### src/rtl/reg_file.sv
// MIPS general-purpose register file: two combinational read ports (rs/rt),
// one clocked write port, r0 hardwired to zero, write-to-read bypass so a
// same-cycle writeback is visible to decode.
module reg_file #(
  parameter int WIDTH      = 32,
  parameter int ADDR_WIDTH = 5
) (
  input  logic                  clk,
  input  logic                  rst,
  input  logic                  we,
  input  logic [ADDR_WIDTH-1:0] waddr,
  input  logic [WIDTH-1:0]      wdata,
  input  logic [ADDR_WIDTH-1:0] raddr1,
  output logic [WIDTH-1:0]      rdata1,
  input  logic [ADDR_WIDTH-1:0] raddr2,
  output logic [WIDTH-1:0]      rdata2
);

  localparam int DEPTH = 2 ** ADDR_WIDTH;

  logic [WIDTH-1:0] regs [DEPTH];

  // A write is committed only outside reset and never to r0.
  logic write_ok;
  assign write_ok = we && (waddr != '0);

  // Storage: async active-low clear of every register, clocked writeback.
  always_ff @(posedge clk or negedge rst) begin
    if (!rst) begin
      regs <= '{default: '0};
    end else if (write_ok) begin
      regs[waddr] <= wdata;
    end
  end

  // Read port 1 (rs): reset > r0 > bypass > stored value.
  always_comb begin
    rdata1 = '0;
    if (!rst || raddr1 == '0) begin
      rdata1 = '0;
    end else if (write_ok && waddr == raddr1) begin
      rdata1 = wdata;
    end else begin
      rdata1 = regs[raddr1];
    end
  end

  // Read port 2 (rt): same priority as port 1, fully independent.
  always_comb begin
    rdata2 = '0;
    if (!rst || raddr2 == '0) begin
      rdata2 = '0;
    end else if (write_ok && waddr == raddr2) begin
      rdata2 = wdata;
    end else begin
      rdata2 = regs[raddr2];
    end
  end

endmodule

### config.mk
export PLATFORM = asap7
export DESIGN_NAME = reg_file
export DESIGN_NICKNAME = d
export VERILOG_FILES = /design/src/rtl/reg_file.sv
export SDC_FILE = /design/constraint.sdc
export NUM_CORES = 2
export LEC_CHECK = 0
export BUFFER_PORTS_ARGS = -buffer_cell BUFx2_ASAP7_75t_R
export CORE_ASPECT_RATIO = 0.5
export CORE_MARGIN = 1.2
export CORE_UTILIZATION = 55
export CORNER = BC
export DETAILED_ROUTE_END_ITERATION = 6
export PLACE_DENSITY = 0.73
export SLEW_MARGIN = 20
export SYNTH_ARGS = -nofsm -noshare
export SYNTH_HDL_FRONTEND = slang
export SYNTH_SLANG_ARGS = --single-unit
### constraint.sdc
# times in ps, capacitances in fF
create_clock -name clk -period 340 [get_ports clk]
set_clock_uncertainty 20 [all_clocks]
set_input_delay 51 -clock clk [delete_from_list [all_inputs] [get_ports clk]]
set_output_delay 51 -clock clk [all_outputs]
set_load 2 [all_outputs]
**Yosys cells after proc, flatten, opt, wreduce, memory -nomap -nowiden**

Cells that the tools add are included.

- Bits in registers: 1,024
- Input port bits: 50
- Output and inout bits: 64
- Word-level logic and storage cells: 64

- $lt $le $gt $ge: 4
- Equality and inequality tests: 2
- Mux-type cells: 13
- Bitwise operators: 3
- Reduce and logical (&&, ||, !) cells: 10

Operator list:

| kind | count |
|---|---|
| 1024-bit bitwise mux | 1 |
| 32-bit binary-select mux with 5-bit select | 2 |
| 32-bit 2-to-1 mux | 9 |
| 32-bit demux with 5-bit select | 1 |
| 6-bit greater-or-equal comparator (second input constant) | 3 |
| 5-bit NOT with 6-bit output | 3 |
| 5-bit == test | 2 |
| 5-bit logical NOT | 2 |
| 6-bit by 1-bit less-than comparator with 1-bit output (second input constant) | 1 |
| 5-bit nonzero test | 1 |
| 1-bit logical AND | 4 |
| 1-bit logical OR | 2 |
| 1-bit logical NOT | 1 |

**Longest topological paths before layout**

- Depth in word-level cells: 6
- Depth in mapped cells: 10
- Mapped depth without buffers: 6

**Least setup slack after synthesis**

OpenSTA, ideal clock, no wires.

- Path type: input port to output port
- Start point: input port raddr1[0]
- End point: output port rdata1[1]
- Arrival: 227.5 ps
- Required time: 269.0 ps
- Setup slack: 41.5 ps
- Stages on the path: 8
- Buffers on the path: 3
- Path through: BUFx6f > BUFx3 > BUFx2 > OA211x2 > OA33x2 > AO21x1 > OA211x2 > AO21x1

- Longest elaborated chain between the ends: 6
- Elaborated cells between the ends (all ways): 10
- Those cells by class: 1 x eq/ne; 5 x mux; 1 x bitwise; 3 x reduce/logical

Ends and longest elaborated chain:

| element | line | RTL |
|---|---|---|
| start, declared | 13 | `input logic [ADDR_WIDTH-1:0] raddr1,` |
| 5-bit NOT with 6-bit output (implied by the code) | 44 | `rdata1 = regs[raddr1];` |
| 32-bit binary-select mux with 5-bit select | 44 |  |
| 32-bit 2-to-1 mux (implied by the code) (2 in series) | 44 |  |
| 32-bit 2-to-1 mux | 41 | `end else if (write_ok && waddr == raddr1) begin` |
| 32-bit 2-to-1 mux (*) | 39 | `if (!rst \|\| raddr1 == '0) begin` |
| end, declared | 14 | `output logic [WIDTH-1:0] rdata1,` |

Every way passes the cells marked *; elsewhere a longest branch is shown, timed or not. The select of a mux whose other input is x is not followed.

**Worst setup path in the final report**

- Start point: register regs[15] in the netlist's numbering
- End point: output port rdata1[15]

- Longest elaborated chain between the ends: 5

Ends and longest elaborated chain:

| element | line | RTL |
|---|---|---|
| start, declared | 21 | `logic [WIDTH-1:0] regs [DEPTH];` |
| start signal, assigned by index | 32 | `regs[waddr] <= wdata;` |
| 32-bit binary-select mux with 5-bit select | 44 |  |
| 32-bit 2-to-1 mux (implied by the code) (2 in series) | 44 |  |
| 32-bit 2-to-1 mux | 41 |  |
| 32-bit 2-to-1 mux | 39 |  |

Every way passes these cells. The select of a mux whose other input is x is not followed.

==> reports/metrics.yaml <==
sta:
  grt_setup_unrepaired: "true"
  setup_violations: 45
  worst_pin_slew_ps: 281
  period_share_pct: 106
  slew_viol_final: 0
  min_period_ps: 362
  setup_slack_ps: -21.8
  max-slew-margin-rel_pct: 12.1
  max_freq_ghz: 2.76
  finalSetupTns_ps: -304
  hold_viol: 0
clocking:
  root_buffer: "BUFx16f"
  cts_sinks: 992
  cts_tree: "built"
  clkTransAtPathRegs_ps: 32
  cts_max_level: 2
  clk_latency_ps: 77
  cts_made_buffers: 47
  clock_path_buffers: 3
detailed_routing:
  drt_first_pass_iters: 4
  wl_m3_mm: 14.4
  ant_nets: 0
  drtIter0Drc: 2650
  wl_per_cell_um: 3.59
  m4_length_mm: 7.37
  vias: 78908
  wirelength_mm: 31.6
  drt-m2-wl_mm: 8.81
  drc: 0
  via_per_inst: 8.96
power:
  powerDensity_nw_per_um2: 14800
  worst_ir_drop_vdd_uv: 6240
  leakagePower_nw: 582
critical_path:
  crit-reg2reg-launch: "regs[7]"
  r2r_cells: 4
  slowest_stage: "DFFASRHQNx1"
  slowest_delay_ps: 50
  setup.worst_path.start: "regs[15]"
  ff2ff_setup_slack_ps: 205
  critPathArrivalTime_ps: 291
  crit_top_cell: "OA211x2"
  path_class: "flop to output pin"
  worstSetupStartpointType: "flop"
  regToRegEndpoint: "regs[7]"
  cp_data_required_time_ps: 269
  path_cells: "NAND2x1 > OA211x2 > OR3x1 > AO33x2 > OR4x1 > OA211x2 > BUFx3"
  cp_max_fo: 3
  critical_path.endpoint_type: "output pin"
global_routing:
  first_global_vias: 63547
  grt_usage_pct: 19.0
  overflow: 0
  grt_pass1_wl_mm: 42.7
  grt_max_degree: 122
synth:
  syn_area_per_cell_um2: 0.131
  yosys_warnings: 1
  synthCells: 7037
  synth_area_leaders: "DFFASRHQNx1, AO21x1, NOR2x1"
  synth_area_um2: 919
  yosys.area.top_type_share_pct: 40.9
  synth_ff_type: "DFFASRHQNx1"
  ys_seq_area_share_pct: 40.9
  synth_seq_cells: 992
  async_flop_share_pct: 100
  ys_types: 42
  yosysTopAreaCell: "DFFASRHQNx1"
place:
  routabilityCongestion: 0.646
  place_ws_ps: -7.71
  io_buffer_count: 113
  hpwl_mm: 21.1
  dpl-instance-area_um2: 995
cells_and_area:
  fin_area_um2: 1070
  nets: 8504
  seq_area_um2: 376
  num_antenna_cells: 0
  multiInputGateArea_um2: 471
  max_flop_register: "regs"
  largestRegisters: "regs (992)"
  final_common_cell: "AO21x1"
  fillers: 8761
  area_delta_synth_final_pct: 16.2
  layout_common_cells: "AO21x1, NOR2x1, DFFASRHQNx1, TIEHIx1, NAND2x1"
  layout-drive-gt1-share_pct: 29.4
  largest_register_ffs: 992
hold_path:
  hold_end: "regs[94]"
  hold_path_class: "primary input to flop"
  whs_path_depth: 3
  min_from: "wdata[30]"
floorplanning:
  rows: 106
  die_x_um: 60.2
  core_um2: 1650
  die_h_um: 31.3
  start_util_pct: 55.6
  design.die.area_um2: 1890
  boundaryPins: 114
job:
  maxCapViolations: 0
status:
  violations: "negative setup slack"
  status: "finished, violations left"
## worst max-delay path by stage
| stage | to | slack, ps |
|---|---|---|
| final | rdata1[15] | -22 |
| after global routing | rdata1[15] | -27 |
| after CTS | rdata1[15] | -30 |
| after detailed placement | rdata1[6] | -8 |
| after global placement | rdata1[24] | -7 |
| after floorplan | rdata1[1] | 41 |
## cell usage after synthesis (6+ instances only)
master	count
OR3x1	128
BUFx2	663
OA211x2	708
OAI22x1	6
OA31x2	21
AO32x1	39
AO222x2	6
AND3x1	79
OR2x2	85
XNOR2x2	9
INVx1	457
AOI211x1	28
DFFASRHQNx1	992
OA222x2	6
AND2x2	240
OR4x1	75
AOI221x1	6
AND4x1	16
OA33x2	21
BUFx6f	6
AOI21x1	9
BUFx3	44
AOI22x1	30
AO21x1	1284
OA21x2	179
OAI21x1	49
NOR2x1	1038
AO221x1	56
AO22x1	14
NAND2x1	713
AO33x2	9
## timing repair
action                                  CTS  global route
resized for setup                        90           192
endpoints found under the setup margin   61            64
endpoints found under the hold margin   546             0
setup buffers                           180           114
hold buffers                             67             0
pin swaps                               181            98
gates cloned                              0            34
## through the flow
step	util, %	instances	power (mW)	hold slack [ps]
4_1_cts	63.1	8660	15.5	0.233
3_5_place_dp	60.2	8331	11.6	32.3
6_report	64.6	8807	15.9	5.51
3_3_place_gp	60.2	8331	11.5	32.3
2_1_floorplan	-	8028	10.7	14.1
5_1_grt	64.6	8807	16.2	4.83
## worst max-delay path: cells and delay by family (launching register included)
family | cells | cell delay, ps
compound gates | 3 | 87
simple gates | 3 | 62
flops | 1 | 50
buf+inv | 1 | 15
## where the power goes
group	switching [mW]	total, mW	internal (mW)
Combinational	2.40	5.51	3.11
Sequential	1.13	6.63	5.49
Clock	1.63	3.74	2.11
## kinds of logic (layout without fill, tap and decap cells)
group | after synthesis | after routing | synth area share (%)
DFF | 992 | 992 | 40.9
buffers and inverters | 1173 | 1632 | 7.99
other | 1 | 992 | 0.00476
AOI/OAI and AO/OA | 2477 | 2477 | 28.0
xor gates and xnor gates | 10 | 10 | 0.176
and+or+nand+nor | 2384 | 2384 | 22.9
## cell type report
type / count / area share [%]
Tie cell: 992 / 4.06
Clock inverter: 15 / 0.143
Tap cell: 320 / 0.873
Timing Repair Buffer: 1092 / 11.5
Inverter: 458 / 1.91
Sequential cell: 992 / 35.2
Clock buffer: 67 / 2.22
Multi-Input combinational cell: 4871 / 44.1
## routing by layer
metal | vias to the layer above | global-route usage (%) | part of all wire (%)
M5 | 48 | 3.47 | 3.1
M7 | - | 0 | 0.0095
M4 | 862 | 9.59 | 23
M6 | 2 | 0.179 | 0.24
M3 | 9181 | 36.5 | 45
M2 | 42979 | 44.0 | 28
M1 | 25836 | - | -
Note: power is estimated with default switching activity, not from simulation.
